`config.mk`:
```
export PLATFORM = asap7
export DESIGN_NAME = seq_pattern_detect_flat
export DESIGN_NICKNAME = d
export VERILOG_FILES = /design/src/rtl/seq_pattern_detect_if.sv /design/src/rtl/seq_pattern_detect.sv /design/src/flat_wrapper.sv
export SDC_FILE = /design/constraint.sdc
export NUM_CORES = 1
export LEC_CHECK = 0
export ABC_AREA = 1
export BUFFER_PORTS_ARGS = -buffer_cell BUFx2_ASAP7_75t_R
export CAP_MARGIN = 25
export CORE_MARGIN = 2.5
export CORE_UTILIZATION = 49
export CORNER = BC
export DETAILED_ROUTE_END_ITERATION = 12
export PLACE_DENSITY = 0.74
export SLEW_MARGIN = 20
export SYNTH_ARGS = -nofsm -noshare
export SYNTH_HDL_FRONTEND = slang
export SYNTH_SLANG_ARGS = --single-unit
```
`constraint.sdc`:
```
# times in ps, capacitances in fF
create_clock -name clk -period 525 [get_ports clk]
set_input_delay 26.25 -clock clk [delete_from_list [all_inputs] [get_ports clk]]
set_output_delay 26.25 -clock clk [all_outputs]
set_load 1 [all_outputs]
```
`src/rtl/seq_pattern_detect_if.sv`:
```
// Serial-stream bus for seq_pattern_detect: bit input, configuration, detect/count status.
// With SEQ_PATTERN_DETECT_MASK_EN defined, a per-position compare mask is added.
interface seq_pattern_detect_if #(
  parameter int unsigned PAT_W = 4,
  parameter int unsigned CNT_W = 8
);
  logic             enable;
  logic             inbits;
  logic [PAT_W-1:0] pattern;
  logic             overlap;
  logic             clear;
`ifdef SEQ_PATTERN_DETECT_MASK_EN
  logic [PAT_W-1:0] mask;
`endif
  logic             detect;
  logic [CNT_W-1:0] match_count;
  logic             count_sat;

  modport master (
    output enable, inbits, pattern, overlap, clear,
`ifdef SEQ_PATTERN_DETECT_MASK_EN
    output mask,
`endif
    input  detect, match_count, count_sat
  );

  modport slave (
    input  enable, inbits, pattern, overlap, clear,
`ifdef SEQ_PATTERN_DETECT_MASK_EN
    input  mask,
`endif
    output detect, match_count, count_sat
  );
endinterface

```
`src/rtl/seq_pattern_detect.sv`:
```
// Parametrised serial bit-sequence detector with overlap control and saturating match count.
// Optional SEQ_PATTERN_DETECT_MASK_EN adds a don't-care mask on the pattern compare.
module seq_pattern_detect #(
  parameter int unsigned PAT_W = 4,
  parameter int unsigned CNT_W = 8
) (
  input  logic               clk,
  input  logic               reset,
  seq_pattern_detect_if.slave bus
);
  localparam int unsigned FILL_W = $clog2(PAT_W + 1);
  localparam int unsigned HIST_W = PAT_W - 1;

  // Only the newest PAT_W-1 bits are kept; the oldest bit is never needed after the next shift.
  logic [HIST_W-1:0] hist_q, hist_d;
  logic [FILL_W-1:0] fill_q, fill_d;
  logic              detect_q, detect_d;
  logic [CNT_W-1:0]  count_q, count_d;
  logic              sat_q, sat_d;

  logic [PAT_W-1:0]  next_hist;
  logic [FILL_W-1:0] next_fill;
  logic              pat_hit;
  logic              match;

  always_comb begin
    next_hist = {hist_q, bus.inbits};
    next_fill = (fill_q == FILL_W'(PAT_W)) ? fill_q : FILL_W'(fill_q + FILL_W'(1));
`ifdef SEQ_PATTERN_DETECT_MASK_EN
    pat_hit   = ((next_hist ^ bus.pattern) & bus.mask) == '0;
`else
    pat_hit   = next_hist == bus.pattern;
`endif
    match     = bus.enable & ~bus.clear & (next_fill == FILL_W'(PAT_W)) & pat_hit;
  end

  // Next-state: clear wins over an accepted bit; a non-overlapping match restarts the fill.
  always_comb begin
    hist_d   = hist_q;
    fill_d   = fill_q;
    detect_d = 1'b0;
    count_d  = count_q;
    if (bus.clear) begin
      hist_d  = '0;
      fill_d  = '0;
      count_d = '0;
    end else if (bus.enable) begin
      hist_d = next_hist[HIST_W-1:0];
      fill_d = next_fill;
      if (match) begin
        detect_d = 1'b1;
        if (!sat_q) count_d = CNT_W'(count_q + CNT_W'(1));
        if (!bus.overlap) begin
          hist_d = '0;
          fill_d = '0;
        end
      end
    end
    sat_d = &count_d;
  end

  always_ff @(posedge clk or posedge reset) begin
    if (reset) begin
      hist_q   <= '0;
      fill_q   <= '0;
      detect_q <= 1'b0;
      count_q  <= '0;
      sat_q    <= 1'b0;
    end else begin
      hist_q   <= hist_d;
      fill_q   <= fill_d;
      detect_q <= detect_d;
      count_q  <= count_d;
      sat_q    <= sat_d;
    end
  end

  assign bus.detect      = detect_q;
  assign bus.match_count = count_q;
  assign bus.count_sat   = sat_q;
endmodule
```
`src/flat_wrapper.sv`:
```
// flat-port wrapper written by rule: the top's interface ports become plain ports
module seq_pattern_detect_flat 
#(
  parameter int unsigned PAT_W = 4,
  parameter int unsigned CNT_W = 8
)
  (clk, reset, bus_enable, bus_inbits, bus_pattern, bus_overlap, bus_clear, bus_detect, bus_match_count, bus_count_sat);
  seq_pattern_detect_if #(.PAT_W(PAT_W), .CNT_W(CNT_W)) bus_i ();
  input  logic clk;
  input  logic reset;
  input wire logic [$bits(bus_i.enable)-1:0] bus_enable;
  input wire logic [$bits(bus_i.inbits)-1:0] bus_inbits;
  input wire logic [$bits(bus_i.pattern)-1:0] bus_pattern;
  input wire logic [$bits(bus_i.overlap)-1:0] bus_overlap;
  input wire logic [$bits(bus_i.clear)-1:0] bus_clear;
  output wire logic [$bits(bus_i.detect)-1:0] bus_detect;
  output wire logic [$bits(bus_i.match_count)-1:0] bus_match_count;
  output wire logic [$bits(bus_i.count_sat)-1:0] bus_count_sat;
  assign bus_i.enable = bus_enable;
  assign bus_i.inbits = bus_inbits;
  assign bus_i.pattern = bus_pattern;
  assign bus_i.overlap = bus_overlap;
  assign bus_i.clear = bus_clear;
  assign bus_detect = bus_i.detect;
  assign bus_match_count = bus_i.match_count;
  assign bus_count_sat = bus_i.count_sat;
  seq_pattern_detect #(.PAT_W(PAT_W), .CNT_W(CNT_W)) u_core (.clk(clk), .reset(reset), .bus(bus_i));
endmodule
```
==> results of run 1 <==
-- layout by cell type, fill, tap and decap left out --
| master | count |
|---|---|
| NOR2x1_ASAP7_75t_R | 28 |
| INVx1_ASAP7_75t_R | 25 |
| BUFx2_ASAP7_75t_R | 22 |
| NAND2x1_ASAP7_75t_R | 18 |
| DFFASRHQNx1_ASAP7_75t_R | 16 |
| TIEHIx1_ASAP7_75t_R | 16 |
| XOR2x2_ASAP7_75t_R | 9 |
| AOI21x1_ASAP7_75t_R | 7 |
| AO21x1_ASAP7_75t_R | 6 |
| OAI22x1_ASAP7_75t_R | 6 |
| NOR3x1_ASAP7_75t_R | 5 |
| NAND3x1_ASAP7_75t_R | 4 |
| NAND2x2_ASAP7_75t_R | 4 |
| NOR2x2_ASAP7_75t_R | 4 |
| OAI21x1_ASAP7_75t_R | 4 |
| XNOR2x2_ASAP7_75t_R | 3 |
| XNOR2x1_ASAP7_75t_R | 2 |
| INVx5_ASAP7_75t_R | 1 |
| OA211x2_ASAP7_75t_R | 1 |
| AND2x2_ASAP7_75t_R | 1 |
| AND5x1_ASAP7_75t_R | 1 |
| AND4x1_ASAP7_75t_R | 1 |
| INVx2_ASAP7_75t_R | 1 |
| OA21x2_ASAP7_75t_R | 1 |
| BUFx8_ASAP7_75t_R | 1 |
-- critical path, stage by stage (launching register included) --
cell and delay (ps):
DFFASRHQNx1_ASAP7_75t_R 76, INVx1_ASAP7_75t_R 27, NOR2x1_ASAP7_75t_R 13, NAND3x1_ASAP7_75t_R 19
NOR3x1_ASAP7_75t_R 20, AOI21x1_ASAP7_75t_R 13, NAND2x1_ASAP7_75t_R 12, NOR2x1_ASAP7_75t_R 10
NAND2x1_ASAP7_75t_R 11, NOR2x2_ASAP7_75t_R 7
-- power by group --
| part | switching (W) | internal, W | total [W] |
|---|---|---|---|
| clock network | 0.0000149 | 0.0000163 | 0.0000312 |
| registers | 0.00000739 | 0.0000306 | 0.0000380 |
| logic | 0.0000150 | 0.0000114 | 0.0000264 |
| total | 0.0000373 | 0.0000583 | 0.0000956 |
-- layout make-up --
class                           instances  share of cell area, %
Tap cell                               46                   5.77
Timing Repair Buffer                   19                   5.96
Inverter                               27                   5.39
Tie cell                               16                   3.01
Clock buffer                            4                   1.69
Sequential cell                        16                   26.1
Multi-Input combinational cell        105                   52.1
-- Yosys cell counts --
| master | n | area, µm² |
|---|---|---|
| NOR2x1_ASAP7_75t_R | 28 | 2.45 |
| INVx1_ASAP7_75t_R | 25 | 1.09 |
| NAND2x1_ASAP7_75t_R | 18 | 1.57 |
| DFFASRHQNx1_ASAP7_75t_R | 16 | 6.07 |
| XOR2x2_ASAP7_75t_R | 9 | 1.44 |
| AOI21x1_ASAP7_75t_R | 7 | 0.816 |
| AO21x1_ASAP7_75t_R | 6 | 0.525 |
| OAI22x1_ASAP7_75t_R | 6 | 0.875 |
| NOR3x1_ASAP7_75t_R | 5 | 0.802 |
| NAND2x2_ASAP7_75t_R | 4 | 0.583 |
| NAND3x1_ASAP7_75t_R | 4 | 0.642 |
| NOR2x2_ASAP7_75t_R | 4 | 0.583 |
| OAI21x1_ASAP7_75t_R | 4 | 0.467 |
| BUFx2_ASAP7_75t_R | 3 | 0.219 |
| XNOR2x2_ASAP7_75t_R | 3 | 0.481 |
| BUFx3_ASAP7_75t_R | 2 | 0.175 |
| BUFx4f_ASAP7_75t_R | 2 | 0.233 |
| XNOR2x1_ASAP7_75t_R | 2 | 0.350 |
| AND2x2_ASAP7_75t_R | 1 | 0.0875 |
| AND4x1_ASAP7_75t_R | 1 | 0.102 |
| AND5x1_ASAP7_75t_R | 1 | 0.117 |
| BUFx6f_ASAP7_75t_R | 1 | 0.146 |
| INVx2_ASAP7_75t_R | 1 | 0.0583 |
| INVx5_ASAP7_75t_R | 1 | 0.102 |
| OA211x2_ASAP7_75t_R | 1 | 0.117 |
| OA21x2_ASAP7_75t_R | 1 | 0.102 |
| TIEHIx1_ASAP7_75t_R | 1 | 0.0437 |
-- cells by family (layout without fill, tap and decap cells) --
group                     after synthesis  in the layout  share of synthesized area, %
and+or+nand+nor                        66             66                          34.3
xor gates and xnor gates               14             14                          11.2
buffers and inverters                  35             50                          10.0
other                                   1             16                         0.216
AOI/OAI and AO/OA                      25             25                          14.3
DFF                                    16             16                          29.9
-- worst paths after layout --
kind	slack [ps]	start	endpoint	cells after the start
min reg2reg	48	u_core.hist_q[2]	u_core.hist_q[2]	1
min in group asynchronous	13	reset	u_core.fill_q[1]	2
max	305	u_core.bus.count_sat	u_core.bus.count_sat	9
min	7	bus_inbits	u_core.hist_q[0]	3
max reg2reg	305	u_core.bus.count_sat	u_core.bus.count_sat	9
max in group asynchronous	492	reset	u_core.bus.match_count[2]	2
-- flip-flops by register name, indices dropped and copies added (netlist names) --
signal / cells
u_core.bus.detect: 1
u_core.hist_q: 3
u_core.bus.match_count: 8
u_core.fill_q: 3
u_core.bus.count_sat: 1
-- metrics by stage --
| step | total power (W) | instance area, µm² |
|---|---|---|
| 3_3_place_gp | 0.0000651 | 22.9 |
| 5_1_grt | 0.0000991 | 23.3 |
| 4_1_cts | 0.0000962 | 23.3 |
| 2_1_floorplan | 0.0000655 | 20.9 |
| 3_5_place_dp | 0.0000654 | 22.9 |
| 6_report | 0.0000956 | 23.3 |
-- per-layer routing --
layer,up-vias,GRT usage [%]
M3,67,6.96
M5,0,1.46
M2,688,6.53
M6,0,0
M1,520,-
M7,-,0
M4,17,1.58
==> results.md, run 1 <==
- The post-route netlist has 25.7% of its cells at a drive strength greater than 1.
- The maximum clock frequency is 4540 MHz.
- Counting every instance in the synthesized netlist gives 157.
- The initial standard-cell utilization of the core is 51.2%.
- The first-pass GRT wire length is 595 µm.
- The sequential cells in the finished layout cover a total of 6.07 µm².
- After detailed placement, the design holds a cell count of 229.
- The tightest hold path in the finished design has a slack of 7.26 ps.
- The worst endpoint required time is 547 ps.
- Setup violations remaining at the end of the flow were counted as 0.
- At the end of the flow the core is filled with cells to 58.8%.
- The class of the worst hold path is in2reg.
- The post-placement setup slack is 307 ps.
- The startpoint type of the worst setup path is a register.
- Power spread over the standard cell area amounts to 4110 mW/mm².
- The mean cell area of the mapped netlist is 0.129 µm².
- The highest routing layer actually used is M5.
- The row count is 23.
- For the worst setup path, the data arrival time is 242 ps.
- The maximum level of the CTS H-tree is 1.
- After clock tree synthesis, the setup repair step added 0 buffers.
- The routed design could run at a clock period as short as 221 ps.
- The root buffer cell is BUFx2_ASAP7_75t_R.
- The clock-pin slew of the registers on the worst-case setup and hold paths is 21 ps.
- The top-level port count is 20.
- The max-cap check violation count is 0.
- The cell leakage power is 11.1 nW.
- The count of different cell masters after synthesis is 27.
- The mapped netlist covers 20.3 µm².
- In this run, the number of DRC markers left after iteration 0 of detailed routing was 10.
- The remaining design rule violation count is 0.
- Across every metal layer, demand over resource in global routing totals 3.40%.
- The critical path is of the reg2reg type.
- Measured along the y axis, the die boundary spans 11.4 µm.
- The total number of yosys warnings is 1.
- STA classifies the critical path endpoint as a register.
- The M3 wirelength from detailed routing is 174 µm.
- The setup slack after layout is 305 ps.
- Synthesis inferred 16 register bits.
- The latest clock arrival within the worst-skew pair is 33 ps.
- The via count of the first global-routing pass was 1,289.
- The run finished with clean final reports.
- The number of inserted diodes is 0.
- The worst relative slew slack is 67.7%.
- In this run, CTS created clock tree buffers numbering 3.
- The detail route stage leaves a number of antenna-violating nets equal to 0.
- IR analysis of the VDD net gives a maximum drop of 0.00133 V.
- The hold violation count in the final report is 0.
- The area of the die is 131 µm².
- The congestion estimate from routability-driven global placement came to 0.488.
- After detailed routing, the M4 layer carries 37 µm of wire.
- The sequential cell area fraction in the yosys report is 29.9%.
- After detailed routing, the wire length on M2 is 124 µm.
- The final setup skew is 2.30 ps.
- Counting along the longest clock path gives a buffer depth of 2.
- Once layout is complete, the cells apart from fillers number 233.
- The routed via count is 1,292.
- In this run the tool buffered the top-level ports with 19 buffer cells.
- The total overflow left after global routing is 0.
- The maximum number of pins on one net before global-route repair is 17.
- The worst-margin pin slew is 103 ps.
- In the final layout, the multi-input gates occupy 12.1 µm².
- The total detailed-routing wirelength is 361 µm.
- The number of fill cells is 202.
- The die is 11.4 µm wide.
- The number of gates resized after cts is 0.
- The number of max-slew violations in the final report is 0.
- In this run the worst path has a maximum fanout of 11.
- The post-synthesis to final-layout area growth is 14.8%.
- The share of the clock period used by the worst path after layout is 42.0%.
- Summed over all failing endpoints, the final setup total negative slack is 0 ps.
- The number of sinks on the clock net is 16.
- After floorplanning, the core was sized to cover 39.6 µm².
- After detailed routing, the number of vias per cell comes to 5.55.
- Dividing the detail-routed wire length by the instance count gives 1.55 µm.
- The count of nets after finishing is 198.
- The estimated wirelength of the detail-placed design is 307 µm.
- The count of TritonRoute iterations in the first routing pass is 3.
- The number of buffers inserted by hold repair at cts is 0.
- Setup repair after global routing left no endpoint under its margin.
- TritonCTS built the clock tree.
Power figures use the tool's default switching activity.
==> inputs of run 2 (changes only) <==
==> constraint.sdc (replaced) <==
# times in ps, capacitances in fF
create_clock -name clk -period 220 [get_ports clk]
set_input_delay 11 -clock clk [delete_from_list [all_inputs] [get_ports clk]]
set_output_delay 11 -clock clk [all_outputs]
set_load 1 [all_outputs]
==> results.md, run 2 (synthesized netlist as in run 1, its figures left out) <==
- The areal power density over the cells is 9950 mW/mm² (+140%).
- The internal power summed over all cells is 0.000147 W (+150%).
- The remaining design rule violation count is 0 (unchanged).
- The sequential fraction of design power is 34.6% (-5.1 points).
- The number of buffers added by the clock tree synthesis step is 3 (unchanged).
- The maximum root-to-sink buffer count is 2 (unchanged).
- The top-level port count came to 20 (unchanged).
- The worst setup path is captured at a register.
- The count of endpoints failing setup in the final report was 0 (unchanged).
- The power spent charging and discharging nets is 0.0000926 W (+150%).
- The final weighted congestion in routability-driven placement is 0.490 (+0.35%).
- The wire length per cell is 1.55 µm (-0.13%).
- Setup repair after global routing left no endpoint under its margin.
- The hold violation count in the final report came to 0 (unchanged).
- The part of the total power dissipated in combinational logic is 33.8% (+6.2 points).
- The number of buffers inserted by hold repair at cts was 3 (+3).
- The initial standard-cell utilization of the core is 51.2% (unchanged).
- The switching power as a share of total power was 38.6% (-0.37 points).
- The number of vias per cell is 5.51 (-0.63%).
- Leaving out fill and tap cells, the most frequent cells in the layout are 28 x NOR2x1_ASAP7_75t_R, 25 x INVx1_ASAP7_75t_R, 25 x BUFx2_ASAP7_75t_R, 18 x NAND2x1_ASAP7_75t_R.
- The overall fraction of global-route tracks in use is 3.57% (+0.17 points).
- The height of the chip came to 11.4 µm (unchanged).
- The count of port buffers added during placement is 19 (unchanged).
- The arrival time of data at the critical path endpoint is 226 ps (-16 ps).
- The count of TritonRoute iterations in the first routing pass is 2 (-1).
- The number of routed nets with antenna violations is 0 (unchanged).
- The min-delay analysis places its worst path in the category in2reg.
- The library cell used most frequently in the layout, excluding fill and tap cells, is NOR2x1_ASAP7_75t_R.
- The via count of the first global-routing pass is 1,328 (+3.0%).
- The first-pass GRT wire length is 617 µm (+3.7%).
- The minimum period implied by the final worst setup slack is 205 ps (-15.2 ps).
- The final setup skew came to 2.72 ps (+0.424 ps).
- The worst endpoint required time is 241 ps (-306 ps).
- The type of the worst setup path is reg2reg.
- The total detailed-routing wirelength is 376 µm (+4.2%).
- The number of gates resized after cts is 0 (unchanged).
- The flip-flop count of the largest register, all copies and words added is 8 (unchanged).
- The post-placement setup slack is 17.1 ps (-290 ps).
- The register-to-register path setup slack is 15 ps (-290 ps).
- The estimated wirelength of the detail-placed design is 318 µm (+3.7%).
- The count of nets after finishing came to 208 (+5.1%).
- The summed negative setup slack over all endpoints came to 0 ps (unchanged).
- The number of max-slew violations in the final report was 0 (unchanged).
- The flow ran to the end, and the final reports show no timing, DRC or antenna violations.
- The latest clock arrival within the worst-skew pair was 33 ps (about the same).
- The worst-margin pin slew is 99.0 ps (-4.42 ps).
- STA classifies the critical path startpoint as a register.
- The share of the clock period used by the worst path after layout was 93.3% (+51 points).
- The setup slack after layout came to 14.7 ps (-290 ps).
- The die outline width is 11.4 µm (unchanged).
- The leftover overflow at the end of global routing is 0 (unchanged).
- The row count is 23 (unchanged).
- The cell leakage power is 12.1 nW (+9.5%).
- The area of the die is 131 µm² (unchanged).
- The maximum number of pins on one net before global-route repair is 17 (unchanged).
- The worst-path maximum fanout is 7 (-4).
- The post-route non-filler standard cell count is 243 (+4.3%).
- The number of DRC markers in iteration 0 is 3 (-7).
- The worst relative slew slack was 69.1% (+1.4 points).
- TritonCTS built the clock tree.
- The number of inserted diodes was 0 (unchanged).
- The number of sinks on the clock net is 16 (unchanged).
- The root buffer cell is BUFx2_ASAP7_75t_R.
- The share of total power in the clock network is 31.6% (-1.0 points).
- The number of buffers inserted by post-CTS setup repair is 0 (unchanged).
- The maximum level of the CTS H-tree was 1 (unchanged).
- The standard cell core area came to 39.6 µm² (unchanged).
- The max-cap check violation count is 0 (unchanged).
- The fraction of layout instances using a drive strength above 1 is 29.4% (+3.8 points).
- Relative to the synthesized area, the layout overhead comes to 18.9%.
- The worst IR drop on VDD came to 0.00321 V (+140%).
- The routed via count is 1,339 (+3.6%).
- The placed cell count came to 236 (+3.1%).
- The clock-pin slew of the registers on the worst-case setup and hold paths came to 22 ps (about the same).
- The maximum clock frequency came to 4870 MHz (+7.4%).
==> run 2: final cells by class <==
| cell class | instances | area [µm²] |
|---|---|---|
| clock buffers | 4 | 0.394 |
| flip-flops and latches | 16 | 6.07 |
| multi-input cells | 105 | 12.1 |
| well taps | 46 | 1.34 |
| fillers | 238 | 15.5 |
| repair buffers | 29 | 2.22 |
| inverters | 27 | 1.25 |
| tie cells | 16 | 0.700 |
==> run 2: path summary, 6_finish.rpt <==
| path | start | to | cells past startpoint |
|---|---|---|---|
| min in group asynchronous | reset | u_core.fill_q[2] | 3 |
| hold reg to reg | u_core.hist_q[2] | u_core.hist_q[2] | 1 |
| setup / recovery | u_core.fill_q[1] | u_core.bus.count_sat | 10 |
| setup reg to reg | u_core.fill_q[1] | u_core.bus.count_sat | 10 |
| max in group asynchronous | reset | u_core.bus.match_count[7] | 3 |
| hold / removal | bus_pattern[1] | u_core.bus.detect | 3 |
==> run 2: worst max-delay path: stages, from the launching register on <==
cell,delay (ps)
DFFASRHQNx1_ASAP7_75t_R,60
NOR2x2_ASAP7_75t_R,19
NAND2x2_ASAP7_75t_R,10
AOI21x1_ASAP7_75t_R,16
INVx2_ASAP7_75t_R,10
NOR2x2_ASAP7_75t_R,18
NAND2x1_ASAP7_75t_R,8
AO21x1_ASAP7_75t_R,22
NOR2x2_ASAP7_75t_R,11
NAND2x2_ASAP7_75t_R,8
NOR2x2_ASAP7_75t_R,7
==> run 2: metal layers <==
layer | share of wire [%] | global-route usage [%] | wire length, µm | vias up
M3 | 50 | 7.32 | 187 | 50
M4 | 7.2 | 1.49 | 27 | 17
M2 | 36 | 6.86 | 134 | 732
M5 | 6.9 | 1.71 | 26 | 0
M7 | 0 | 0 | 0 | -
M6 | 0 | 0 | 0 | 0
M1 | - | - | - | 540
==> run 2: power by group through the flow <==
stage          combinational (W)   clock, W  sequential (W)
3_3_place_gp           0.0000790          0       0.0000850
3_5_place_dp           0.0000802          0       0.0000853
5_1_grt                0.0000846  0.0000808       0.0000838
2_1_floorplan          0.0000776          0       0.0000787
6_report               0.0000811  0.0000757       0.0000829
4_1_cts                0.0000817  0.0000764       0.0000830
==> run 2: stage by stage <==
stage               instance area [µm²]  hold slack [ps]  utilization (%)  power [W]
global route                       24.1             1.57             60.9   0.000249
floorplan                          20.9             10.5                -   0.000156
CTS                                24.1             2.36             60.9   0.000241
detailed placement                 23.5             28.5             59.3   0.000165
finish                             24.1             2.40             60.9   0.000240
global placement                   23.5             28.0             59.3   0.000164
==> inputs of run 3 (changes only) <==
--- a/config.mk
+++ b/config.mk
@@ -9,10 +9,10 @@
 export BUFFER_PORTS_ARGS = -buffer_cell BUFx2_ASAP7_75t_R
 export CAP_MARGIN = 25
 export CORE_MARGIN = 2.5
-export CORE_UTILIZATION = 49
+export CORE_UTILIZATION = 55
 export CORNER = BC
 export DETAILED_ROUTE_END_ITERATION = 12
-export PLACE_DENSITY = 0.74
+export PLACE_DENSITY = 0.78
 export SLEW_MARGIN = 20
 export SYNTH_ARGS = -nofsm -noshare
 export SYNTH_HDL_FRONTEND = slang
==> constraint.sdc (replaced) <==
# times in ps, capacitances in fF
create_clock -name clk -period 220 [get_ports clk]
set_input_delay 11 -clock clk [delete_from_list [all_inputs] [get_ports clk]]
set_output_delay 11 -clock clk [all_outputs]
set_load 5 [all_outputs]
==> results.md, run 3 (synthesized netlist as in run 1, its figures left out) <==
- The top-level port count is 20 (unchanged).
- The share of total power in the clock network is 31.1% (-0.5 points).
- The type of the worst setup path is reg2reg.
- The number of inserted diodes came to 0 (unchanged).
- The standard cell core area came to 34.0 µm² (-14%).
- The clock-pin slew of the registers on the worst-case setup and hold paths is 21 ps (about the same).
- The die outline width was 11.1 µm (-3.2%).
- The register-to-register path setup slack is 16 ps (+2 ps).
- Leaving out fill and tap cells, the most frequent cells in the layout are 28 x NOR2x1_ASAP7_75t_R, 25 x INVx1_ASAP7_75t_R, 25 x BUFx2_ASAP7_75t_R, 18 x NAND2x1_ASAP7_75t_R.
- The root buffer cell is BUFx2_ASAP7_75t_R.
- The class of the worst hold path is in2reg.
- The wire length per cell is 1.51 µm (-2.5%).
- The number of gates resized after cts is 0 (unchanged).
- The startpoint of the lowest-slack hold path is bus_pattern[1].
- The number of cells traversed by the worst register-to-register path was 10 (unchanged).
- The flip-flop count of the largest register, all copies and words added is 8 (unchanged).
- The hold violation count in the final report came to 0 (unchanged).
- The initial standard-cell utilization of the core is 59.6% (+8.4 points).
- The maximum clock frequency is 4910 MHz (+0.75%).
- The latest clock arrival within the worst-skew pair came to 32 ps (about the same).
- The worst-margin pin slew is 102 ps (+2.72 ps).
- The remaining design rule violation count is 0 (unchanged).
- The worst-path maximum fanout came to 7 (unchanged).
- The maximum level of the CTS H-tree came to 1 (unchanged).
- The number of sinks on the clock net came to 16 (unchanged).
- The number of vias per cell is 5.59 (+1.4%).
- The count of nets after finishing was 209 (+0.48%).
- The number of max-slew violations in the final report is 0 (unchanged).
- The via count of the first global-routing pass came to 1,384 (+4.2%).
- The worst endpoint required time came to 240 ps (about the same).
- The worst stage delay on the critical path is 61 ps (about the same).
- TritonCTS built the clock tree.
- The cell depth of the worst hold path came to 3 (unchanged).
- The most common cell after layout, fill and taps aside is NOR2x1_ASAP7_75t_R.
- The overall fraction of global-route tracks in use was 3.78% (+0.20 points).
- The switching power as a share of total power is 38.2% (-0.39 points).
- The count of port buffers added during placement is 19 (unchanged).
- The height of the chip is 11.1 µm (-3.2%).
- Traced cell by cell, the critical path runs through NOR2x2 -> NAND2x2 -> AOI21x1 -> INVx2 -> NOR2x2 -> NAND2x1 -> AO21x1 -> NOR2x1 -> NAND2x2 -> NOR2x2.
- The leftover overflow at the end of global routing is 0 (unchanged).
- The internal power summed over all cells is 0.000147 W (about the same).
- STA classifies the critical path startpoint as a register.
- The number of buffers inserted by hold repair at cts is 3 (unchanged).
- Compared with the post-synthesis result, the final layout area differs by 18.8%.
- The summed negative setup slack over all endpoints is 0 ps (unchanged).
- The count of TritonRoute iterations in the first routing pass is 3 (+1).
- The most numerous cell type found on the critical path is NOR2x2_ASAP7_75t_R.
- The maximum number of pins on one net before global-route repair is 17 (unchanged).
- The final setup skew is 2.18 ps (-0.544 ps).
- The worst relative slew slack was 68.2% (-0.85 points).
- The flow ran to the end, and the final reports show no timing, DRC or antenna violations.
- The final weighted congestion in routability-driven placement is 0.480 (-2.0%).
- Setup repair after global routing left no endpoint under its margin.
- The fraction of layout instances using a drive strength above 1 was 29.8% (+0.36 points).
- The row count is 21 (-8.7%).
- The sink of the worst hold path is u_core.bus.detect.
- The number of DRC markers in iteration 0 was 45 (+42).
- The part of the total power dissipated in combinational logic is 33.9% (about the same).
- The number of buffers inserted by post-CTS setup repair came to 0 (unchanged).
- The startpoint of the most critical register-to-register path is u_core.fill_q[1].
- The setup slack after layout is 16.2 ps (+1.54 ps).
- The capturing element type of the critical path is a register.
- The share of the clock period used by the worst path after layout was 92.6% (-0.70 points).
- The routed via count is 1,341 (+0.15%).
- The power spent charging and discharging nets is 0.0000912 W (-1.6%).
- The cell leakage power was 12.3 nW (+1.3%).
- The capture instance of the worst register-to-register path is u_core.bus.count_sat.
- The area of the die is 123 µm² (-6.2%).
- The first-pass GRT wire length is 616 µm (-0.16%).
- The post-placement setup slack is 18.8 ps (+1.76 ps).
- The sequential fraction of design power is 35.0% (+0.4 points).
- The final core area utilization came to 70.8% (+9.9 points).
- The estimated wirelength of the detail-placed design is 312 µm (-1.8%).
- The maximum root-to-sink buffer count was 2 (unchanged).
- The max-cap check violation count is 0 (unchanged).
- The total detailed-routing wirelength came to 362 µm (-3.7%).
- The worst hold slack is 2.33 ps (-0.0667 ps).
- The arrival time of data at the critical path endpoint was 224 ps (-3 ps).
- The number of buffers added by the clock tree synthesis step is 3 (unchanged).
- The slowest stage of the critical path belongs to the cell DFFASRHQNx1_ASAP7_75t_R.
- The minimum period implied by the final worst setup slack is 204 ps (-1.54 ps).
- The critical path buffer and inverter count was 1 (unchanged).
- The areal power density over the cells came to 9910 mW/mm² (-0.44%).
- The count of endpoints failing setup in the final report came to 0 (unchanged).
- The worst IR drop on VDD is 0.00279 V (-13%).
- Broken down by cell family, the worst path's largest delay share belongs to simple AND/OR/NAND/NOR gates.
- The number of routed nets with antenna violations is 0 (unchanged).
run 3: power groups by stage:
stage,sequential [W],combinational [W],clock (W)
finish,0.0000833,0.0000809,0.0000741
global route,0.0000841,0.0000844,0.0000789
CTS,0.0000835,0.0000811,0.0000755
detailed placement,0.0000858,0.0000797,0
global placement,0.0000853,0.0000785,0
floorplan,0.0000787,0.0000777,0
run 3: how the worst max path moves through the flow:
stage                         startpoint              endpoint  cells after the start
6_report                u_core.fill_q[1]  u_core.bus.count_sat                     10
5_1_grt        u_core.bus.match_count[1]  u_core.bus.count_sat                      9
4_1_cts                 u_core.fill_q[1]  u_core.bus.count_sat                     10
3_5_place_dp   u_core.bus.match_count[1]  u_core.bus.count_sat                      9
3_3_place_gp   u_core.bus.match_count[1]  u_core.bus.count_sat                      9
2_1_floorplan           u_core.fill_q[2]  u_core.bus.count_sat                     10
run 3: layout make-up:
class | instances | area (µm²)
Multi-Input combinational cell | 105 | 12.1
Fill cell | 196 | 9.93
Sequential cell | 16 | 6.07
Timing Repair Buffer | 30 | 2.30
Inverter | 27 | 1.25
Tap cell | 42 | 1.22
Tie cell | 16 | 0.700
Clock buffer | 4 | 0.394
run 3: stage by stage:
stage / total power, W / cell area, µm² / cells
2_1_floorplan: 0.000156 / 20.9 / 172
3_3_place_gp: 0.000164 / 23.4 / 233
3_5_place_dp: 0.000166 / 23.4 / 233
4_1_cts: 0.000240 / 24.1 / 240
5_1_grt: 0.000247 / 24.1 / 240
6_report: 0.000238 / 24.1 / 240
run 3: metal layers:
metal,vias up,track usage (%),routed length [µm]
M1,543,-,-
M2,733,7.63,129
M3,53,7.58,178
M4,12,1.86,35
M5,0,1.33,19
M6,0,0,0
M7,-,0,0
run 3: worst register-to-register path, delay by kind of cell, from the launching register on:
family,cells,stage delay (ps)
AO/OA/AOI/OAI,2,36
flip-flops,1,61
buffers and inverters,1,9
AND/OR/NAND/NOR,7,85
